This run uses the ASAP7 PDK with modified .lib files. The gates' delay, capacitance and power values were changed, so the results differ from those of the original ASAP7. The other PDK files (.lef, .gds, wire RC) are unchanged.

$ cat src/rtl/mini16_s2m_arbiter_if.sv
// Bus bundle for the mini16 s2m drain arbiter: the per-PE FIFO read port and the
// single master-side valid/ready output stream.
interface mini16_s2m_arbiter_if #(
  parameter int N_PE      = 4,
  parameter int WIDTH_D   = 16,
  parameter int DEPTH_V_F = 16
);

  logic [N_PE-1:0]                       fifo_req_r;
  logic [N_PE-1:0]                       fifo_valid;
  logic [N_PE*(WIDTH_D+DEPTH_V_F)-1:0]   fifo_r_data;

  // Output stream: an entry moves on every rising edge where out_valid && out_ready;
  // once out_valid rises, out_data/out_addr/out_src hold until that edge.
  logic                                  out_valid;
  logic                                  out_ready;
  logic [WIDTH_D-1:0]                    out_data;
  logic [DEPTH_V_F-1:0]                  out_addr;
  logic [$clog2(N_PE)-1:0]               out_src;

  modport master (
    output fifo_req_r,
    input  fifo_valid,
    input  fifo_r_data,
    output out_valid,
    input  out_ready,
    output out_data,
    output out_addr,
    output out_src
  );

  modport slave (
    input  fifo_req_r,
    output fifo_valid,
    output fifo_r_data,
    input  out_valid,
    output out_ready,
    input  out_data,
    input  out_addr,
    input  out_src
  );

endinterface

$ cat src/rtl/mini16_s2m_arbiter.sv
// Round-robin drain of the per-PE s2m FIFOs into one valid/ready stream.
// Optional multi-entry grants are compiled in with `define MINI16_S2M_ARB_BURST_EN.
module mini16_s2m_arbiter #(
  parameter int N_PE         = 4,
  parameter int WIDTH_D      = 16,
  parameter int DEPTH_V_F    = 16,
  parameter int FIFO_LATENCY = 2,
  parameter int BURST_LEN    = 4
) (
  input  logic                     clk,
  input  logic                     reset,
  input  logic                     soft_reset,
  mini16_s2m_arbiter_if.master     bus,
  output logic [1:0]               dbg_state,
  output logic [$clog2(N_PE)-1:0]  dbg_ptr
);

  localparam int SRC_W   = $clog2(N_PE);
  localparam int ENTRY_W = WIDTH_D + DEPTH_V_F;
  localparam int WIN_W   = $clog2(FIFO_LATENCY + 1) + 1;

  localparam bit CFG_OK = (N_PE >= 2) && (N_PE <= 64) &&
                          (FIFO_LATENCY >= 1) && (BURST_LEN >= 1);

  localparam logic [1:0] S_REQ  = 2'd0;
  localparam logic [1:0] S_WAIT = 2'd1;
  localparam logic [1:0] S_HOLD = 2'd2;

  if (!CFG_OK) begin : g_cfg_check
    $error("mini16_s2m_arbiter: parameter out of range");
  end

  logic [1:0]         state;
  logic [SRC_W-1:0]   ptr;
  logic [SRC_W-1:0]   ptr_adv;
  logic [WIN_W-1:0]   win_cnt;
  logic               win_last;
  logic [N_PE-1:0]    req_onehot;
  logic               sel_valid;
  logic [ENTRY_W-1:0] sel_entry;

  // Only the granted PE's valid and data slice are ever looked at.
  assign sel_valid = bus.fifo_valid[ptr];
  assign sel_entry = bus.fifo_r_data[int'(ptr)*ENTRY_W +: ENTRY_W];
  assign win_last  = (win_cnt == WIN_W'(FIFO_LATENCY));
  assign ptr_adv   = (ptr == SRC_W'(N_PE - 1)) ? '0 : ptr + 1'b1;

  always_comb begin
    req_onehot      = '0;
    req_onehot[ptr] = 1'b1;
  end

`ifdef MINI16_S2M_ARB_BURST_EN
  localparam int BC_W = $clog2(BURST_LEN) + 1;
  logic [BC_W-1:0] burst_cnt;
  logic            burst_keep;
  assign burst_keep = (int'(burst_cnt) + 1) < BURST_LEN;
`endif

  always_ff @(posedge clk or negedge reset) begin
    if (!reset) begin
      state          <= S_REQ;
      ptr            <= '0;
      win_cnt        <= '0;
      bus.fifo_req_r <= '0;
      bus.out_valid  <= 1'b0;
      bus.out_data   <= '0;
      bus.out_addr   <= '0;
      bus.out_src    <= '0;
`ifdef MINI16_S2M_ARB_BURST_EN
      burst_cnt      <= '0;
`endif
    end else if (soft_reset) begin
      // Output payload registers are left alone; out_valid low makes them don't-care.
      state          <= S_REQ;
      ptr            <= '0;
      win_cnt        <= '0;
      bus.fifo_req_r <= '0;
      bus.out_valid  <= 1'b0;
`ifdef MINI16_S2M_ARB_BURST_EN
      burst_cnt      <= '0;
`endif
    end else begin
      bus.fifo_req_r <= '0;
      case (state)
        S_REQ: begin
          bus.fifo_req_r <= req_onehot;
          win_cnt        <= '0;
          state          <= S_WAIT;
        end
        S_WAIT: begin
          // A valid on the final window cycle still wins over the timeout.
          if (sel_valid) begin
            bus.out_data  <= sel_entry[WIDTH_D-1:0];
            bus.out_addr  <= sel_entry[ENTRY_W-1:WIDTH_D];
            bus.out_src   <= ptr;
            bus.out_valid <= 1'b1;
            state         <= S_HOLD;
          end else if (win_last) begin
            ptr   <= ptr_adv;
            state <= S_REQ;
`ifdef MINI16_S2M_ARB_BURST_EN
            burst_cnt <= '0;
`endif
          end else begin
            win_cnt <= win_cnt + 1'b1;
          end
        end
        S_HOLD: begin
          if (bus.out_ready) begin
            bus.out_valid <= 1'b0;
            state         <= S_REQ;
`ifdef MINI16_S2M_ARB_BURST_EN
            if (burst_keep) begin
              burst_cnt <= burst_cnt + 1'b1;
            end else begin
              ptr       <= ptr_adv;
              burst_cnt <= '0;
            end
`else
            ptr <= ptr_adv;
`endif
          end
        end
        default: state <= S_REQ;
      endcase
    end
  end

  assign dbg_state = state;
  assign dbg_ptr   = ptr;

endmodule
$ cat src/flat_wrapper.sv
// flat-port wrapper written by rule: the top's interface ports become plain ports
module mini16_s2m_arbiter_flat 
#(
  parameter int N_PE         = 4,
  parameter int WIDTH_D      = 16,
  parameter int DEPTH_V_F    = 16,
  parameter int FIFO_LATENCY = 2,
  parameter int BURST_LEN    = 4
)
  (clk, reset, soft_reset, dbg_state, dbg_ptr, bus_fifo_req_r, bus_fifo_valid, bus_fifo_r_data, bus_out_valid, bus_out_ready, bus_out_data, bus_out_addr, bus_out_src);
  mini16_s2m_arbiter_if #(.N_PE(N_PE), .WIDTH_D(WIDTH_D), .DEPTH_V_F(DEPTH_V_F)) bus_i ();
  input  logic clk;
  input  logic reset;
  input  logic soft_reset;
  output logic [1:0] dbg_state;
  output logic [$clog2(N_PE)-1:0] dbg_ptr;
  output wire logic [$bits(bus_i.fifo_req_r)-1:0] bus_fifo_req_r;
  input wire logic [$bits(bus_i.fifo_valid)-1:0] bus_fifo_valid;
  input wire logic [$bits(bus_i.fifo_r_data)-1:0] bus_fifo_r_data;
  output wire logic [$bits(bus_i.out_valid)-1:0] bus_out_valid;
  input wire logic [$bits(bus_i.out_ready)-1:0] bus_out_ready;
  output wire logic [$bits(bus_i.out_data)-1:0] bus_out_data;
  output wire logic [$bits(bus_i.out_addr)-1:0] bus_out_addr;
  output wire logic [$bits(bus_i.out_src)-1:0] bus_out_src;
  assign bus_fifo_req_r = bus_i.fifo_req_r;
  assign bus_i.fifo_valid = bus_fifo_valid;
  assign bus_i.fifo_r_data = bus_fifo_r_data;
  assign bus_out_valid = bus_i.out_valid;
  assign bus_i.out_ready = bus_out_ready;
  assign bus_out_data = bus_i.out_data;
  assign bus_out_addr = bus_i.out_addr;
  assign bus_out_src = bus_i.out_src;
  mini16_s2m_arbiter #(.N_PE(N_PE), .WIDTH_D(WIDTH_D), .DEPTH_V_F(DEPTH_V_F), .FIFO_LATENCY(FIFO_LATENCY), .BURST_LEN(BURST_LEN)) u_core (.clk(clk), .reset(reset), .soft_reset(soft_reset), .bus(bus_i), .dbg_state(dbg_state), .dbg_ptr(dbg_ptr));
endmodule
$ cat config.mk
export PLATFORM = asap7
export DESIGN_NAME = mini16_s2m_arbiter_flat
export DESIGN_NICKNAME = d
export VERILOG_FILES = /design/src/rtl/mini16_s2m_arbiter_if.sv /design/src/rtl/mini16_s2m_arbiter.sv /design/src/flat_wrapper.sv
export SDC_FILE = /design/constraint.sdc
export NUM_CORES = 1
export LEC_CHECK = 0
export BC_NLDM_LIB_FILES = /design/modified/asap7sc7p5t_AO_RVT_FF_nldm_211120.lib /design/modified/asap7sc7p5t_INVBUF_RVT_FF_nldm_220122.lib /design/modified/asap7sc7p5t_OA_RVT_FF_nldm_211120.lib /design/modified/asap7sc7p5t_SIMPLE_RVT_FF_nldm_211120.lib /design/modified/asap7sc7p5t_SEQ_RVT_FF_nldm_220123.lib
export BUFFER_PORTS_ARGS = -buffer_cell BUFx4_ASAP7_75t_R
export CAP_MARGIN = 20
export CORE_UTILIZATION = 53
export CORNER = BC
export DETAILED_ROUTE_END_ITERATION = 6
export PLACE_DENSITY_LB_ADDON = 0.25
export RECOVER_POWER = 50
export SYNTH_ARGS = -nofsm -noshare
export SYNTH_HDL_FRONTEND = slang
export SYNTH_SLANG_ARGS = --single-unit
$ cat constraint.sdc
# times in ps, capacitances in fF
create_clock -name clk -period 330 [get_ports clk]
set_input_delay 49.5 -clock clk [delete_from_list [all_inputs] [get_ports clk]]
set_output_delay 49.5 -clock clk [all_outputs]
set_load 1 [all_outputs]
$ cat asap7_excerpts/config.mk
# Some lines of asap7/config.mk
# The design's config.mk overrides what is set with ?=.
export DONT_USE_CELLS          = *x1p*_ASAP7* *xp*_ASAP7*
export DONT_USE_CELLS          += SDF* ICG*
export MIN_ROUTING_LAYER       ?= M2
export MIN_CLK_ROUTING_LAYER   ?= M4
export MAX_ROUTING_LAYER       ?= M7
$ cat asap7_excerpts/tech.lef
# Some lines of asap7/lef/asap7_tech_1x_201209.lef
LAYER M1
  TYPE ROUTING ;
  DIRECTION VERTICAL ;
  PITCH 0.036 ;
  WIDTH 0.018 ;
END M1
LAYER M2
  TYPE ROUTING ;
  DIRECTION HORIZONTAL ;
  WIDTH 0.018 ;
  PITCH 0.045 0.036 ;
END M2
LAYER M3
  TYPE ROUTING ;
  DIRECTION VERTICAL ;
  PITCH 0.036 ;
  WIDTH 0.018 ;
END M3
LAYER M4
  TYPE ROUTING ;
  DIRECTION HORIZONTAL ;
  PITCH 0.048 ;
  WIDTH 0.024 ;
END M4
LAYER M5
  TYPE ROUTING ;
  DIRECTION VERTICAL ;
  PITCH 0.048 ;
  WIDTH 0.024 ;
END M5
LAYER M6
  TYPE ROUTING ;
  DIRECTION HORIZONTAL ;
  PITCH 0.064 ;
  WIDTH 0.032 ;
END M6
LAYER M7
  TYPE ROUTING ;
  DIRECTION VERTICAL ;
  PITCH 0.064 ;
  WIDTH 0.032 ;
  TYPE ROUTING ;
  DIRECTION VERTICAL ;
END M7
# Some lines of asap7/lef/asap7sc7p5t_28_R_1x_220121a.lef
SITE asap7sc7p5t
  CLASS CORE ;
  SIZE 0.054 BY 0.270 ;
END asap7sc7p5t
$ cat asap7_excerpts/setRC.tcl
# Some lines of asap7/setRC.tcl
# kohm/um and fF/um, for estimates until the routed wires are extracted.
set_layer_rc -layer M2 -resistance 4.62311E-02 -capacitance 1.84542E-01
set_layer_rc -layer M3 -resistance 3.63251E-02 -capacitance 1.53955E-01
set_layer_rc -layer M4 -resistance 2.03083E-02 -capacitance 1.89434E-01
set_layer_rc -layer M5 -resistance 1.93005E-02 -capacitance 1.71593E-01
set_layer_rc -layer M6 -resistance 1.18619E-02 -capacitance 1.76146E-01
set_layer_rc -layer M7 -resistance 1.25311E-02 -capacitance 1.47030E-01
set_wire_rc -signal -resistance 3.23151E-02 -capacitance 1.73323E-01
set_wire_rc -clock -resistance 5.13971E-02 -capacitance 1.44549E-01
$ cat asap7_excerpts/modified/cells.lib
/* Modified .lib (not the original ASAP7 values) */
/* Excerpt of the modified library that the flow read. It holds, for a selection of cell families,
   the type with the most instances after synthesis of run 1. It also covers part of the worst setup
   path after synthesis of run 1. Some of that path's arcs have their delay table, with only the
   index points near the path's slews and loads. Of an arc's conditions, only those that set its
   delay on the path are kept. The other tables are samples, cut to their first index points. All
   files have the units and conditions of the first. Other cells, attributes and tables are omitted.
   */
/* /design/modified/asap7sc7p5t_AO_RVT_FF_nldm_211120.lib (modified) */
library (asap7sc7p5t_AO_RVT_FF_nldm_211120) {
  delay_model : table_lookup;
  capacitive_load_unit (1,ff);
  leakage_power_unit : "1pW";
  time_unit : "1ps";
  voltage_unit : "1V";
  nom_voltage : 0.77;
  lu_table_template (delay_template_7x7_x1) {
    variable_1 : input_net_transition;
    variable_2 : total_output_net_capacitance;
  }
  cell (AO21x1_ASAP7_75t_R) {
    area : 0.08748;
    leakage_power () {
      value : 81.1949;
    }
    pin (Y) {
      direction : output;
      function : "(A1 * A2) + (B)";
    }
    pin (A1) {
      direction : input;
      capacitance : 0.613808;
    }
    pin (A2) {
      direction : input;
      capacitance : 0.627831;
    }
    pin (B) {
      direction : input;
      capacitance : 0.628118;
    }
  }
  cell (AO21x2_ASAP7_75t_R) {
    area : 0.10206;
    pin (Y) {
      direction : output;
      function : "(A1 * A2) + (B)";
      timing () {
        related_pin : "A2";
        timing_sense : positive_unate;
        timing_type : combinational;
        cell_rise (delay_template_7x7_x1) {
          index_1 ("10, 20");
          index_2 ("1.44, 2.88");
          values ( \
            "12.5975, 14.4927", \
            "14.5752, 16.4906" \
          );
        }
      }
    }
    pin (A1) {
      direction : input;
      capacitance : 0.613439;
    }
    pin (A2) {
      direction : input;
      capacitance : 0.629202;
    }
    pin (B) {
      direction : input;
      capacitance : 0.629453;
    }
  }
}
/* /design/modified/asap7sc7p5t_INVBUF_RVT_FF_nldm_220122.lib (modified) */
library (asap7sc7p5t_INVBUF_RVT_FF_nldm_211120) {
  lu_table_template (delay_template_7x7_x1) {
    variable_1 : input_net_transition;
    variable_2 : total_output_net_capacitance;
  }
  cell (BUFx2_ASAP7_75t_R) {
    area : 0.0729;
    leakage_power () {
      value : 93.0671;
    }
    pin (Y) {
      direction : output;
      function : "A";
    }
    pin (A) {
      direction : input;
      capacitance : 0.455863;
    }
  }
  cell (BUFx3_ASAP7_75t_R) {
    area : 0.08748;
    pin (Y) {
      direction : output;
      function : "A";
      timing () {
        related_pin : "A";
        timing_sense : positive_unate;
        timing_type : combinational;
        cell_fall (delay_template_7x7_x1) {
          index_1 ("5, 10, 20, 40");
          index_2 ("5.76, 11.52");
          values ( \
            "13.5317, 17.4658", \
            "14.8505, 18.7862", \
            "17.3807, 21.3269", \
            "21.3435, 25.3673" \
          );
        }
      }
    }
    pin (A) {
      direction : input;
      capacitance : 0.547875;
    }
  }
  cell (INVx1_ASAP7_75t_R) {
    area : 0.04374;
    leakage_power () {
      value : 17.6127;
    }
    pin (Y) {
      direction : output;
      function : "!A";
      timing () {
        related_pin : "A";
        timing_sense : negative_unate;
        timing_type : combinational;
        cell_rise (delay_template_7x7_x1) {
          index_1 ("5, 10");
          index_2 ("0.72, 1.44, 2.88");
          values ( \
            "3.34624, 4.6186, 7.11009", \
            "4.2985, 5.70207, 8.18233" \
          );
        }
      }
    }
    pin (A) {
      direction : input;
      capacitance : 0.519624;
    }
  }
}
/* /design/modified/asap7sc7p5t_OA_RVT_FF_nldm_211120.lib (modified) */
library (asap7sc7p5t_OA_RVT_FF_nldm_211120) {
  lu_table_template (delay_template_7x7_x1) {
    variable_1 : input_net_transition;
    variable_2 : total_output_net_capacitance;
  }
  power_lut_template (power_template_7x7_x1) {
    variable_1 : input_transition_time;
    variable_2 : total_output_net_capacitance;
  }
  cell (OA211x2_ASAP7_75t_R) {
    area : 0.11664;
    leakage_power () {
      value : 120.857;
    }
    pin (Y) {
      direction : output;
      function : "(A1 * B * C) + (A2 * B * C)";
      timing () {
        related_pin : "B";
        timing_sense : positive_unate;
        timing_type : combinational;
        when : "(A1 * A2 * C)";
        cell_fall (delay_template_7x7_x1) {
          index_1 ("5, 10");
          index_2 ("1.44, 2.88");
          values ( \
            "20.4567, 22.7598", \
            "21.7236, 24.0241" \
          );
        }
      }
      internal_power () {
        related_pin : "C";
        when : "(!A1 * A2 * B)";
        rise_power (power_template_7x7_x1) {
          index_1 ("5, 10");
          index_2 ("1.44, 2.88");
          values ( \
            "0.328945, 0.337544", \
            "0.325894, 0.334202" \
          );
        }
      }
    }
    pin (A1) {
      direction : input;
      capacitance : 0.405875;
    }
    pin (A2) {
      direction : input;
      capacitance : 0.427814;
    }
    pin (B) {
      direction : input;
      capacitance : 0.327763;
    }
    pin (C) {
      direction : input;
      capacitance : 0.335446;
    }
  }
}
/* /design/modified/asap7sc7p5t_SIMPLE_RVT_FF_nldm_211120.lib (modified) */
library (asap7sc7p5t_SIMPLE_RVT_FF_nldm_250407) {
  lu_table_template (delay_template_7x7) {
    variable_1 : input_net_transition;
    variable_2 : total_output_net_capacitance;
  }
  power_lut_template (power_template_7x7) {
    variable_1 : input_transition_time;
    variable_2 : total_output_net_capacitance;
  }
  cell (AND3x1_ASAP7_75t_R) {
    area : 0.08748;
    cell_leakage_power : 49.6514;
    leakage_power () {
      value : 49.6514;
    }
    pin (Y) {
      direction : output;
      function : "(A * B * C)";
      timing () {
        related_pin : "A";
        timing_sense : positive_unate;
        timing_type : combinational;
        cell_rise (delay_template_7x7) {
          index_1 ("5, 10, 20");
          index_2 ("0.72, 1.44");
          values ( \
            "9.13961, 10.625", \
            "9.86824, 11.3454", \
            "11.3126, 12.7975" \
          );
        }
      }
    }
    pin (A) {
      direction : input;
      capacitance : 0.470392;
    }
    pin (B) {
      direction : input;
      capacitance : 0.440962;
    }
    pin (C) {
      direction : input;
      capacitance : 0.4647;
    }
  }
  cell (NAND2x1_ASAP7_75t_R) {
    area : 0.08748;
    cell_leakage_power : 37.9719;
    leakage_power () {
      value : 37.9719;
    }
    pin (Y) {
      direction : output;
      function : "(!A) + (!B)";
      timing () {
        related_pin : "B";
        timing_sense : negative_unate;
        timing_type : combinational;
        cell_fall (delay_template_7x7) {
          index_1 ("5, 10");
          index_2 ("0.72, 1.44");
          values ( \
            "3.35255, 4.36236", \
            "4.10164, 5.31092" \
          );
        }
      }
      internal_power () {
        related_pin : "B";
        rise_power (power_template_7x7) {
          index_1 ("5, 10, 20");
          index_2 ("0.72, 1.44");
          values ( \
            "0.349639, 0.382269", \
            "0.318892, 0.347201", \
            "0.308021, 0.324957" \
          );
        }
      }
    }
    pin (A) {
      direction : input;
      capacitance : 1.04661;
    }
    pin (B) {
      direction : input;
      capacitance : 1.04813;
    }
  }
  cell (NOR2x1_ASAP7_75t_R) {
    area : 0.08748;
    cell_leakage_power : 27.9825;
    leakage_power () {
      value : 27.9825;
    }
    pin (Y) {
      direction : output;
      function : "(!A * !B)";
      timing () {
        related_pin : "A";
        timing_sense : negative_unate;
        timing_type : combinational;
        cell_rise (delay_template_7x7) {
          index_1 ("5, 10");
          index_2 ("0.72, 1.44, 2.88");
          values ( \
            "5.07968, 6.49394, 9.26006", \
            "5.9921, 7.4515, 10.2315" \
          );
        }
      }
    }
    pin (A) {
      direction : input;
      capacitance : 0.849763;
    }
    pin (B) {
      direction : input;
      capacitance : 0.861268;
    }
  }
  cell (OR3x1_ASAP7_75t_R) {
    area : 0.08748;
    cell_leakage_power : 72.0786;
    leakage_power () {
      value : 72.0786;
    }
    pin (Y) {
      direction : output;
      function : "(A) + (B) + (C)";
      timing () {
        related_pin : "A";
        timing_sense : positive_unate;
        timing_type : combinational;
        cell_fall (delay_template_7x7) {
          index_1 ("5, 10, 20, 40");
          index_2 ("0.72, 1.44, 2.88, 5.76");
          values ( \
            "10.9795, 12.5437, 15.1381, 19.6436", \
            "11.7307, 13.2891, 15.8875, 20.3955", \
            "13.4682, 15.0253, 17.6238, 22.1338", \
            "16.1853, 17.7952, 20.4606, 25.062" \
          );
        }
      }
    }
    pin (A) {
      direction : input;
      capacitance : 0.53603;
    }
    pin (B) {
      direction : input;
      capacitance : 0.502813;
    }
    pin (C) {
      direction : input;
      capacitance : 0.52994;
    }
  }
  cell (TIEHIx1_ASAP7_75t_R) {
    area : 0.04374;
    cell_leakage_power : 0.475665;
    leakage_power () {
      value : 0.475665;
    }
    pin (H) {
      direction : output;
      function : "1";
    }
  }
  cell (XNOR2x2_ASAP7_75t_R) {
    area : 0.16038;
    cell_leakage_power : 101.881;
    leakage_power () {
      value : 101.881;
    }
    pin (Y) {
      direction : output;
      function : "(A * B) + (!A * !B)";
      timing () {
        related_pin : "A";
        timing_sense : non_unate;
        timing_type : combinational;
        cell_rise (delay_template_7x7) {
          index_1 ("5, 10, 20");
          index_2 ("1.44, 2.88, 5.76");
          values ( \
            "15.3441, 17.022, 20.0344", \
            "16.1991, 17.881, 20.8903", \
            "17.6955, 19.3753, 22.3924" \
          );
        }
      }
    }
    pin (A) {
      direction : input;
      capacitance : 0.876614;
    }
    pin (B) {
      direction : input;
      capacitance : 0.821615;
    }
  }
}
/* /design/modified/asap7sc7p5t_SEQ_RVT_FF_nldm_220123.lib (modified) */
library (asap7sc7p5t_SEQ_RVT_FF_nldm_220123) {
  lu_table_template (delay_template_7x7) {
    variable_1 : input_net_transition;
    variable_2 : total_output_net_capacitance;
  }
  power_lut_template (passive_power_template_7x1) {
    variable_1 : input_transition_time;
  }
  cell (DFFASRHQNx1_ASAP7_75t_R) {
    area : 0.37908;
    leakage_power () {
      value : 97.2422;
    }
    pin (QN) {
      direction : output;
      function : "IQN";
      timing () {
        related_pin : "CLK";
        timing_sense : non_unate;
        timing_type : rising_edge;
        cell_rise (delay_template_7x7) {
          index_1 ("5, 10, 20");
          index_2 ("0.72, 1.44");
          values ( \
            "30.294, 33.1902", \
            "31.5364, 34.4408", \
            "33.7568, 36.6615" \
          );
        }
      }
    }
    pin (CLK) {
      direction : input;
      capacitance : 0.362269;
      internal_power () {
        when : "(!D * !RESETN * !SETN * !QN)";
        rise_power (passive_power_template_7x1) {
          index_1 ("5, 10, 20");
          values ( \
            "0.48168, 0.47471, 0.46796" \
          );
        }
      }
    }
    pin (D) {
      direction : input;
      capacitance : 0.448869;
    }
    pin (RESETN) {
      direction : input;
      capacitance : 0.578094;
    }
    pin (SETN) {
      direction : input;
      capacitance : 0.838411;
    }
    ff (IQN,IQNN) {
      clear : "!SETN";
      clocked_on : "CLK";
      next_state : "!D";
      preset : "!RESETN";
    }
  }
}
# results with the modified .lib
== Use of the excerpt's cells after synthesis of run 1 ==
{| class="wikitable"
|+ Instances and area
! library cell !! number !! area of all instances (um^2)
|-
| INVx1 || 112 || 4.899
|-
| NAND2x1 || 68 || 5.949
|-
| OA211x2 || 65 || 7.582
|-
| DFFASRHQNx1 || 46 || 17.438
|-
| OR3x1 || 36 || 3.149
|-
| BUFx2 || 22 || 1.604
|-
| AND3x1 || 8 || 0.700
|-
| AO21x1 || 8 || 0.700
|-
| BUFx3 || 8 || 0.700
|-
| AO21x2 || 2 || 0.204
|-
| XNOR2x2 || 1 || 0.160
|-
| NOR2x1 || 1 || 0.087
|-
| TIEHIx1 || 1 || 0.044
|-
| other types (14) || 52 || 6.109
|-
| total || 430 || 49.324
|}

== Cell delays on the worst setup path before layout of run 1 ==
No wires, ideal clock.

* Kind: input to register
* Input arrival: 49.5 ps

{| class="wikitable"
|+ Arcs
! library cell !! timing arc !! edge in and out !! input transition (ps) !! fanout !! load (fF) !! arc delay (ps)
|-
| NAND2x1 || B to Y || rise to fall || 0.0 || 1 || 0.32 || 2.2
|-
| OA211x2 || B to Y || fall to fall || 3.0 || 4 || 1.97 || 20.8
|-
| OR3x1 || A to Y || fall to fall || 10.1 || 5 || 2.53 || 15.3
|-
| BUFx3 || A to Y || fall to fall || 10.6 || 10 || 8.16 || 16.6
|-
| NAND3x1 || A to Y || fall to rise || 13.6 || 2 || 1.26 || 7.5
|-
| AO21x2 || A2 to Y || rise to rise || 12.1 || 1 || 0.45 || 11.7
|}

* Data arrival time: 123.6 ps
* Required time: 318.1 ps
* Setup slack: 194.6 ps

# results with the modified .lib
==> results.env, run 1 <==
MAPPED_CELLS=430
POST_DRT_WL_PER_CELL_UM=1.70
DRT_PRE_ANTENNA_ITERS=4
SYN2LAYOUT_AREA_GROWTH_PCT=41.7
MAX-CLOCK-PATH-BUFFERS=2
DP_HPWL_UM=955
SYNTHFLOPTYPE='DFFASRHQNx1'
YOSYS_REGISTER_BITS=46
DRC=0
DESIGN.CORE.AREA_UM2=90.8
CLKLATENCYLATEPIN_PS=29
MAX_CAP_VIOL_COUNT=0
CRITICAL-PATH-TOP-CELL-BY-COUNT='INVx1'
NUMCTSBUFFERS=5
PORT_BUFFERS=178
SYN_AVG_CELL_AREA_UM2=0.115
PATH_CELLS='BUFx2, INVx1, AOI211x1, OR3x1, BUFx3, INVx1, OAI21x1'
CRIT_FANOUT=71
NUMBER_OF_DIFFERENT_LIBRARY_CELLS_IN_THE_POST_SYNTHESIS_NETLIST=27
POWER.DENSITY_CELL_AREA_nW_PER_UM2=24100
FIN_CRIT_SH_PCT=86.8
WORST_SETUP_PATH_START_KIND='register'
PWR-SHARE-CLK_PCT=6.5
PLACE.GP.CONGESTION=0.552
CRIT_REQUIRED_PS=348
SYNTHARSTFLOPSHARE_PCT=100
CRITPATHSLOWESTCELL='BUFx2'
MULTI_INPUT_AREA_UM2=24.4
POST_ROUTE_CELLS_DRIVE_ABOVE_1_SHARE_PCT=41.5
HOLDPATHSTAGES=2
SWITCHING_POWER_uW=419
YOSYSSEQAREASHARE_PCT=35.4
HTREEDEPTH=2
SEQPWRFRAC_PCT=32.4
CTS_ROOT_BUFFER='BUFx2'
SWITCHING_SHARE_PCT=24.9
WORST_R2R_PATH_DEPTH=7
ROUTED-WL-M4_UM=162
CTS_TREE='done'
GRT_FIRST_PASS_WIRELENGTH_UM=1930
ANTENNA-DIODE-COUNT=0
INTPOWER_uW=1270
CLKTRANSATPATHREGS_PS=18
DIE_W_UM=11.6
WORSTSETUPPATHTYPE='reg -> reg'
CTS-HOLD-FIX-BUFFERS=0
SLEW_VIOLATIONS=0
WORST_IR_DROP_VDD_uV=7420
NUMBER_OF_FILLER_CELLS_PLACED_IN_THE_LAYOUT=499
ROUTEDLENGTHM2_UM=388
NUM_IO_PINS=179
PLACEMENT_ROWS=35
FIN_SETUP_TNS_PS=0
NETLIST_AREA_UM2=49.3
FIRST_GLOBAL_VIAS=4259
FINALSETUPVIOLCOUNT=0
DESIGN.DIE.AREA_UM2=136
RSZ_0062_RAISED_AFTER_GLOBAL_ROUTING='false'
POWER_LEAKAGE_uW=0.0326
LARGEST_NET_DEGREE_AT_THE_START_OF_GLOBAL_ROUTING=72
YOSYSWARNINGCOUNT=1
DESIGN_POWER_TOTAL_uW=1690
GRT_USE_TOTAL_PCT=10.8
FINAL_HOLD_VIOL_COUNT=0
WORSTMARGINPINSLEW_PS=172
FINAL_NET_COUNT=769
LAYOUT.AREA.SEQ_UM2=17.4
SKEW_PS=2.23
DRT_ITER0_MARKERS=113
M3WIRELENGTH_UM=549
MAX_CLOCK_FREQ_MHz=3490
HIGHEST_CELL_DELAY_ON_THE_WORST_TIMING_PATH_PS=63
DIE_H_UM=11.6
START_UTIL_PCT=54.3
OVERALL_OVERFLOW_REMAINING_AFTER_GLOBAL_ROUTE=0
ARRIVAL_WORST_ENDPOINT_PS=304
TRITONCTS_NUM_SINKS=46
WL_UM=1190
HP-CLASS='in -> reg'
SLEW-LIMIT-HEADROOM_PCT=46.2
NUMBER_OF_CELLS_UPSIZED_OR_DOWNSIZED_AFTER_CTS=0
POST-CTS-SETUP-BUFFERS=0
VIASPERCELL=6.26
DRTANTENNAVIOLNETS=0
RESULT_OF_THE_RUN='completed'
FINAL_WORST_PATH_PERIOD_NEED_PS=287
CRIT_PATH_END_KIND='register'
SHARE_COMB_OF_TOTAL_POWER_PCT=61.2
VIA_COUNT=4392
[worst max-delay path: cells and delay by family, from the launching register on]
| family | cells | cell delay, ps |
|---|---|---|
| buffers and inverters | 4 | 176 |
| flip-flops | 1 | 35 |
| AO/OA/AOI/OAI | 2 | 32 |
| AND/OR/NAND/NOR | 1 | 9 |
[cell families after synthesis]
logic type	Yosys count	synth area share (%)
AO/OA/AOI/OAI	114	26.7
XOR/XNOR	2	0.650
buffers and inverters	144	15.0
flip-flops	46	35.4
other	1	0.0887
AND/OR/NAND/NOR	123	22.2
[routing by layer]
| layer | part of all wire, % | track usage, % | up-vias |
|---|---|---|---|
| M4 | 14 | 4.26 | 103 |
| M5 | 7.7 | 4.65 | 0 |
| M3 | 46 | 20.9 | 344 |
| M1 | - | - | 1744 |
| M2 | 33 | 23.5 | 2201 |
| M6 | 0 | 0 | 0 |
| M7 | 0 | 0 | - |
[layout by cell type (no fill, tap or decap)]
master / count
OR4x1: 2
AOI21x1: 2
INVx1: 113
BUFx2: 7
AND2x2: 2
AND4x1: 1
OR3x1: 36
OA211x2: 65
AO21x2: 2
BUFx8: 1
BUFx4: 177
NAND3x1: 1
XOR2x2: 1
NOR2x1: 1
NAND2x1: 68
OAI21x1: 32
XNOR2x2: 1
AO21x1: 8
AND3x1: 8
TIEHIx1: 46
AND5x1: 3
OAI22x1: 1
OR2x2: 1
OA21x2: 2
AOI211x1: 2
DFFASRHQNx1: 46
BUFx3: 3
[metrics by stage]
stage               util [%]  area, um^2  hold WS (ps)  std cells  worst slack (ps)
detailed placement      76.5        69.5          28.6        696              66.8
global route            76.9        69.9          25.5        702              28.1
finish                  76.9        69.9          26.9        702              43.5
global placement        76.5        69.5          28.6        696              73.3
floorplan                  -        51.3          27.7        475               195
CTS                     77.1        70.0          26.6        702              64.6
[synthesized netlist by cell type, types with 3 or more instances]
master       count  area share, %
INVx1          112            9.9
NAND2x1         68             12
OA211x2         65             15
DFFASRHQNx1     46             35
OR3x1           36            6.4
OAI21x1         32            7.6
BUFx2           22            3.3
AND3x1           8            1.4
AO21x1           8            1.4
BUFx3            8            1.4
AND5x1           3           0.71
[registers in the layout, indices dropped and copies added, names as in the netlist]
| register | cells |
|---|---|
| u_core.dbg_ptr | 2 |
| u_core.win_cnt | 3 |
| u_core.bus.out_addr | 16 |
| u_core.bus.out_src | 2 |
| u_core.bus.out_valid | 1 |
| u_core.bus.out_data | 16 |
| u_core.dbg_state | 2 |
| u_core.bus.fifo_req_r | 4 |
[layout make-up]
cell class | instances | area share [%]
tie | 46 | 2.88
sequential | 46 | 25.0
multi-input combinational | 239 | 35.0
clock buffer | 6 | 0.772
timing repair buffer | 182 | 26.4
inverter | 113 | 7.07
tap | 70 | 2.92
[power groups by stage]
| stage | combinational (uW) | clock (uW) | sequential [uW] |
|---|---|---|---|
| final | 1030 | 109 | 546 |
| after global routing | 1070 | 114 | 552 |
| after CTS | 1030 | 109 | 547 |
| after detailed placement | 1030 | 0 | 556 |
| after global placement | 1020 | 0 | 553 |
| after floorplan | 684 | 0 | 542 |
[worst paths after layout]
| kind | to | start | slack [ps] |
|---|---|---|---|
| setup / recovery | u_core.bus.out_data[13] | u_core.dbg_ptr[1] | 43 |
| setup reg to reg | u_core.bus.out_data[13] | u_core.dbg_ptr[1] | 43 |
| max in group asynchronous | u_core.bus.fifo_req_r[2] | reset | 273 |
| hold reg to reg | u_core.bus.out_addr[2] | u_core.bus.out_addr[2] | 29 |
| min in group asynchronous | u_core.bus.out_addr[12] | reset | 35 |
| hold / removal | u_core.bus.out_valid | soft_reset | 27 |
Power figures use the tool's default switching activity.
==> run 2, diff against run 1 <==
--- a/config.mk
+++ b/config.mk
@@ -5,12 +5,14 @@
 export SDC_FILE = /design/constraint.sdc
 export NUM_CORES = 1
 export LEC_CHECK = 0
+export ABC_AREA = 1
 export BC_NLDM_LIB_FILES = /design/modified/asap7sc7p5t_AO_RVT_FF_nldm_211120.lib /design/modified/asap7sc7p5t_INVBUF_RVT_FF_nldm_220122.lib /design/modified/asap7sc7p5t_OA_RVT_FF_nldm_211120.lib /design/modified/asap7sc7p5t_SIMPLE_RVT_FF_nldm_211120.lib /design/modified/asap7sc7p5t_SEQ_RVT_FF_nldm_220123.lib
 export BUFFER_PORTS_ARGS = -buffer_cell BUFx4_ASAP7_75t_R
 export CAP_MARGIN = 20
-export CORE_UTILIZATION = 53
+export CORE_UTILIZATION = 54
 export CORNER = BC
 export DETAILED_ROUTE_END_ITERATION = 6
+export GPL_ROUTABILITY_DRIVEN = 0
 export PLACE_DENSITY_LB_ADDON = 0.25
 export RECOVER_POWER = 50
 export SYNTH_ARGS = -nofsm -noshare
# results with the modified .lib
==> results.env, run 2 <==
MAPPED_CELLS=467
CRIT_PATH_END_KIND='register'
WORSTSETUPPATHTYPE='reg -> reg'
FIN_SETUP_TNS_PS=0
SYNTHFLOPTYPE='DFFASRHQNx1'
FINAL_WORST_PATH_PERIOD_NEED_PS=243
SYNTHARSTFLOPSHARE_PCT=100
RESULT_OF_THE_RUN='complete, but fails checks'
PRE_CTS_WS_PS=130
POST-ROUTE-WORST-SETUP-SLACK_PS=86.9
M3WIRELENGTH_UM=672
DRC=0
GRT_USE_TOTAL_PCT=11.1
SYNTH.TOP_CELLS.BY_AREA='DFFASRHQNx1 (30%), AND3x1 (21%), NAND2x2 (15%)'
WL_UM=1390
SYN_AVG_CELL_AREA_UM2=0.124
SKEW_PS=2.50
LARGEST_NET_DEGREE_AT_THE_START_OF_GLOBAL_ROUTING=72
LAYOUT_COMMONEST_CELL='BUFx4'
SLEW_VIOLATIONS=0
START_UTIL_PCT=54.6
HP-CLASS='reg -> reg'
DRT_ITER0_MARKERS=82
MAX_CAP_VIOL_COUNT=1
ROUTED-WL-M4_UM=156
CLKLATENCYLATEPIN_PS=30
POWER.DENSITY_CELL_AREA_nW_PER_UM2=25800
POST_DRT_WL_PER_CELL_UM=1.88
HTREEDEPTH=2
DIE_W_UM=12.3
WORST_CASE_HOLD_SLACK_PS=30.3
DESIGN.DIE.AREA_UM2=152
YOSYSSEQAREASHARE_PCT=30.2
VIA_COUNT=4949
FIN_UTIL_PCT=72.9
COMMONEST_NON_FILL_NON_TAP_CELLS_IN_THE_LAYOUT='BUFx4 (177), AND3x1 (136), NAND2x2 (61), NAND2x1 (55), INVx1 (52)'
SYNTHTOPCELLSBYCOUNT='AND3x1 (136), NAND2x2 (61), NAND2x1 (55), INVx1 (51), DFFASRHQNx1 (46)'
DIE_H_UM=12.3
CRIT_FANOUT=71
DESIGN_POWER_TOTAL_uW=1990
ANTENNA-DIODE-COUNT=0
POST-SYNTH-TOP-AREA-CELL='DFFASRHQNx1'
POST-CTS-SETUP-BUFFERS=0
NUMBER_OF_CELLS_UPSIZED_OR_DOWNSIZED_AFTER_CTS=0
POST-SYNTH-TOP-COUNT-CELL='AND3x1'
DP_HPWL_UM=1050
OVERALL_OVERFLOW_REMAINING_AFTER_GLOBAL_ROUTE=0
WORST_SETUP_PATH_START_KIND='register'
TRITONCTS_NUM_SINKS=46
NUMBER_OF_DIFFERENT_LIBRARY_CELLS_IN_THE_POST_SYNTHESIS_NETLIST=23
CTS_TREE='done'
POST_ROUTE_CELLS_DRIVE_ABOVE_1_SHARE_PCT=38.9
POWER_LEAKAGE_uW=0.0387
ROUTEDLENGTHM2_UM=449
FAILED_CHECKS='capacitance limit'
SLEW-LIMIT-HEADROOM_PCT=38.1
PORT_BUFFERS=178
MAX_CLOCK_FREQ_MHz=4110
DESIGN.CORE.AREA_UM2=106
RSZ_0062_RAISED_AFTER_GLOBAL_ROUTING='false'
FIN_CRIT_SH_PCT=73.7
YOSYS_REGISTER_BITS=46
CLKTRANSATPATHREGS_PS=20
VIASPERCELL=6.72
DRT_PRE_ANTENNA_ITERS=4
GRT_FIRST_PASS_WIRELENGTH_UM=2230
NETLIST_AREA_UM2=57.8
ARRIVAL_WORST_ENDPOINT_PS=262
NUMCTSBUFFERS=5
CRIT_REQUIRED_PS=349
YOSYSWARNINGCOUNT=1
SYN2LAYOUT_AREA_GROWTH_PCT=33.6
WORSTMARGINPINSLEW_PS=198
WORST_IR_DROP_VDD_uV=8810
FINAL_HOLD_VIOL_COUNT=0
PLACEMENT_ROWS=38
CTS_ROOT_BUFFER='BUFx2'
REGISTERS_WITH_THE_HIGHEST_FLIP_FLOP_COUNTS='u_core.bus.out_addr x16, u_core.bus.out_data x16, u_core.bus.fifo_req_r x4'
NUM_IO_PINS=179
DRTANTENNAVIOLNETS=0
YOSYS.AREA.TOP_TYPE_SHARE_PCT=30.2
NUMBER_OF_FILLER_CELLS_PLACED_IN_THE_LAYOUT=595
CTS-HOLD-FIX-BUFFERS=0
FIRST_GLOBAL_VIAS=4831
FINALSETUPVIOLCOUNT=0
MAX-CLOCK-PATH-BUFFERS=2
FINAL_NET_COUNT=797
## run 2: changes by cell type after synthesis, moves of 20 or more
cell,previous run,this run
AND3x1,8,136
INVx1,112,51
NAND2x2,0,61
OA211x2,65,0
OAI21x1,32,12
OR3x1,36,1
OR4x1,2,32
## run 2: through the flow
stage	std cells	area, um^2
4_1_cts	737	77.2
3_5_place_dp	730	76.6
6_report	737	77.2
5_1_grt	737	77.2
3_3_place_gp	729	76.3
2_1_floorplan	512	59.7
## run 2: area by class of cell
class	instances	area (um^2)	area share, %
tap	76	2.22	2.87
clock inverter	1	0.0729	0.0945
multi-input combinational	323	33.5	43.4
clock buffer	6	0.539	0.699
timing repair buffer	184	18.9	24.5
inverter	55	2.46	3.19
tie	46	2.01	2.61
sequential	46	17.4	22.6
## run 2: cell families (layout without fill, tap and decap cells)
family / Yosys count / in the layout / share of synthesized area [%]
buf+inv: 97 / 246 / 11.7
simple gates: 301 / 301 / 53.6
other cells: 1 / 46 / 0.0757
compound gates: 22 / 22 / 4.34
flops: 46 / 46 / 30.2
## run 2: path summary, 6_finish.rpt
path	from	endpoint	slack, ps	cells after the start
setup / recovery	u_core.dbg_ptr[1]	u_core.bus.out_addr[5]	87	6
hold / removal	u_core.bus.out_valid	u_core.bus.out_valid	30	1
setup reg to reg	u_core.dbg_ptr[1]	u_core.bus.out_addr[5]	87	6
hold reg to reg	u_core.bus.out_valid	u_core.bus.out_valid	30	1
max in group asynchronous	reset	u_core.bus.out_addr[8]	271	1
min in group asynchronous	reset	u_core.bus.out_data[8]	32	1
## run 2: layer usage
metal / part of all wire, % / up-vias / global-route usage, %
M6: 0 / 0 / 0
M4: 11 / 124 / 2.94
M1: - / 1875 / -
M3: 48 / 391 / 22.7
M2: 32 / 2559 / 24.2
M7: 0 / - / 0
M5: 7.7 / 0 / 4.43
## run 2: worst max-delay path, cell delays in order, from the launching register on
cell         delay [ps]
DFFASRHQNx1          35
INVx1                77
AOI21x1              15
OAI21x1              47
BUFx6f               31
NAND2x1              10
NAND2x2               6
## run 2: power by group
group	internal (uW)	total [uW]	switching, uW	leakage (uW)
registers	437	474	37.5	0.00257
clock network	62.4	115	52.6	0.000422
logic	839	1400	565	0.0358
==> run 3, diff against run 2 <==
--- a/config.mk
+++ b/config.mk
@@ -9,7 +9,7 @@
 export BC_NLDM_LIB_FILES = /design/modified/asap7sc7p5t_AO_RVT_FF_nldm_211120.lib /design/modified/asap7sc7p5t_INVBUF_RVT_FF_nldm_220122.lib /design/modified/asap7sc7p5t_OA_RVT_FF_nldm_211120.lib /design/modified/asap7sc7p5t_SIMPLE_RVT_FF_nldm_211120.lib /design/modified/asap7sc7p5t_SEQ_RVT_FF_nldm_220123.lib
 export BUFFER_PORTS_ARGS = -buffer_cell BUFx4_ASAP7_75t_R
 export CAP_MARGIN = 20
-export CORE_UTILIZATION = 54
+export CORE_UTILIZATION = 51
 export CORNER = BC
 export DETAILED_ROUTE_END_ITERATION = 6
 export GPL_ROUTABILITY_DRIVEN = 0
==> constraint.sdc (replaced) <==
# times in ps, capacitances in fF
create_clock -name clk -period 240 [get_ports clk]
set_input_delay 36 -clock clk [delete_from_list [all_inputs] [get_ports clk]]
set_output_delay 36 -clock clk [all_outputs]
set_load 1 [all_outputs]
# results with the modified .lib
==> results.env, run 3 (same netlist as run 2, synthesis figures left out) <==
RESULT_OF_THE_RUN='completed'
FINAL_WORST_PATH_PERIOD_NEED_PS=197
POST-CTS-SETUP-BUFFERS=0
DESIGN.CORE.AREA_UM2=111
VIASPERCELL=6.69
FINALSETUPVIOLCOUNT=0
LAYOUTNONFILLERINSTCOUNT=741
REGISTERS_WITH_THE_HIGHEST_FLIP_FLOP_COUNTS='u_core.bus.out_addr x16, u_core.bus.out_data x16, u_core.bus.fifo_req_r x4'
SWITCHING_POWER_uW=897
WORST_R2R_PATH_DEPTH=7
CTS-HOLD-FIX-BUFFERS=0
FINAL_HOLD_VIOL_COUNT=0
SYN2LAYOUT_AREA_GROWTH_PCT=33.9
PWR-SHARE-CLK_PCT=7.6
TIMING.RR.END='u_core.bus.out_addr[13]'
HIGHEST_CELL_DELAY_ON_THE_WORST_TIMING_PATH_PS=56
WL_UM=1360
WORST_IR_DROP_VDD_uV=12300
WORST_SETUP_PATH_START_KIND='register'
TIMING.CRITICAL_PATH.DEPTH=7
MAX-CLOCK-PATH-BUFFERS=2
NUMCTSBUFFERS=5
FIN_CRIT_SH_PCT=82.0
FIN_SETUP_TNS_PS=0
PLACEMENT_ROWS=39
DRT_PRE_ANTENNA_ITERS=4
NUMBER_OF_FILLER_CELLS_PLACED_IN_THE_LAYOUT=618
GRT_FIRST_PASS_WIRELENGTH_UM=2200
CRIT_REQUIRED_PS=268
MAX_CAP_VIOL_COUNT=0
SLEW_VIOLATIONS=0
COMMONEST_NON_FILL_NON_TAP_CELLS_IN_THE_LAYOUT='BUFx4 (177), AND3x1 (136), NAND2x2 (61), NAND2x1 (55), INVx1 (51)'
CRIT_PATH_END_KIND='register'
PLACE.DETAILED.INSTANCES=733
FIN_UTIL_PCT=69.4
CLKLATENCYLATEPIN_PS=30
RSZ_0062_RAISED_AFTER_GLOBAL_ROUTING='false'
SWITCHING_SHARE_PCT=32.4
POWER.DENSITY_CELL_AREA_nW_PER_UM2=35800
WORST_CASE_HOLD_SLACK_PS=14.5
R2R_SETUP_SLACK_PS=43
HTREEDEPTH=2
CTS_TREE='done'
FINAL_NET_COUNT=798
POST_ROUTE_CELLS_DRIVE_ABOVE_1_SHARE_PCT=39.2
DP_HPWL_UM=1050
SHARE_COMB_OF_TOTAL_POWER_PCT=69.2
START_UTIL_PCT=51.8
SEQPWRFRAC_PCT=23.2
WORST_R2R_STARTPOINT='u_core.dbg_ptr[0]'
SLEW-LIMIT-HEADROOM_PCT=56.4
NUM_IO_PINS=179
VIA_COUNT=4954
LARGEST_NET_DEGREE_AT_THE_START_OF_GLOBAL_ROUTING=74
CTS_ROOT_BUFFER='BUFx2'
PLACED_CELL_AREA_UM2=76.5
PATH_CELLS='BUFx2, NOR2x1, OAI21x1, AOI21x1, BUFx3, NAND2x2, NAND2x2'
TRITONCTS_NUM_SINKS=46
CRITICAL-PATH-TOP-CELL-BY-COUNT='NAND2x2'
POST_DRT_WL_PER_CELL_UM=1.84
DRTANTENNAVIOLNETS=0
POSTLAYOUTCELLAREA_UM2=77.3
DIE_W_UM=12.6
CRIT_FANOUT=73
SKEW_PS=3.06
ROUTED-WL-M4_UM=124
CLKTRANSATPATHREGS_PS=20
NUMBER_OF_CELLS_UPSIZED_OR_DOWNSIZED_AFTER_CTS=0
LAYOUT_COMMONEST_CELL='BUFx4'
M3WIRELENGTH_UM=661
DRC=0
POWER_LEAKAGE_uW=0.0387
WORST_PATH_DOMINANT_CELL_FAMILY='buffers and inverters'
ARRIVAL_WORST_ENDPOINT_PS=225
INTPOWER_uW=1870
OVERALL_OVERFLOW_REMAINING_AFTER_GLOBAL_ROUTE=0
PATH_BUF_INV=2
MAX_CLOCK_FREQ_MHz=5080
CRITPATHSLOWESTCELL='BUFx2'
FIRST_GLOBAL_VIAS=4703
HP-CLASS='in -> async'
DRT_ITER0_MARKERS=113
DIE_H_UM=12.6
WORSTMARGINPINSLEW_PS=140
DESIGN.DIE.AREA_UM2=160
ROUTEDLENGTHM2_UM=471
PORT_BUFFERS=178
GRT_USE_TOTAL_PCT=10.3
ANTENNA-DIODE-COUNT=0
WORSTSETUPPATHTYPE='reg -> reg'
## run 3: worst max path at each step
stage	from	slack [ps]	to
6_report	u_core.dbg_ptr[0]	43	u_core.bus.out_addr[13]
5_1_grt	u_core.dbg_ptr[0]	37	u_core.bus.out_addr[13]
4_1_cts	u_core.dbg_ptr[0]	52	dbg_ptr[0]
3_5_place_dp	u_core.dbg_ptr[0]	62	u_core.win_cnt[2]
3_3_place_gp	u_core.dbg_ptr[0]	68	u_core.win_cnt[2]
2_1_floorplan	soft_reset	116	u_core.bus.out_addr[10]
## run 3: area by class of cell
cell class                      count  area (um^2)  share of cell area, %
Clock buffer                        8        0.846                   1.09
Timing Repair Buffer              185         18.8                   24.3
Tap cell                           78         2.27                   2.94
Multi-Input combinational cell    323         33.5                   43.3
Sequential cell                    46         17.4                   22.5
Tie cell                           46         2.01                   2.60
Inverter                           55         2.49                   3.22
## run 3: worst reg2reg max path, stage delays in order (launching register included)
cell and delay (ps):
DFFASRHQNx1 35, BUFx2 56, NOR2x1 24, OAI21x1 14, AOI21x1 8, BUFx3 29
NAND2x2 26, NAND2x2 4
## run 3: stage by stage
step / setup slack [ps] / total power [uW]
2_1_floorplan: 116 / 2220
3_3_place_gp: 68.3 / 2540
3_5_place_dp: 62.1 / 2560
4_1_cts: 52.3 / 2760
5_1_grt: 37.0 / 2850
6_report: 43.2 / 2770
## run 3: power by group through the flow
stage	registers, uW	logic (uW)	clock network, uW
after floorplan	642	1580	0
final	642	1920	211
after global routing	649	1980	221
after detailed placement	655	1900	0
after global placement	654	1890	0
after CTS	643	1910	213
## run 3: layer usage
| layer | GRT usage [%] | vias up | part of all wire, % |
|---|---|---|---|
| M7 | 0 | - | 0 |
| M6 | 0 | 0 | 0 |
| M5 | 4.38 | 2 | 7.7 |
| M4 | 2.42 | 143 | 9.1 |
| M3 | 20.3 | 410 | 48 |
| M2 | 23.4 | 2521 | 35 |
| M1 | - | 1878 | - |
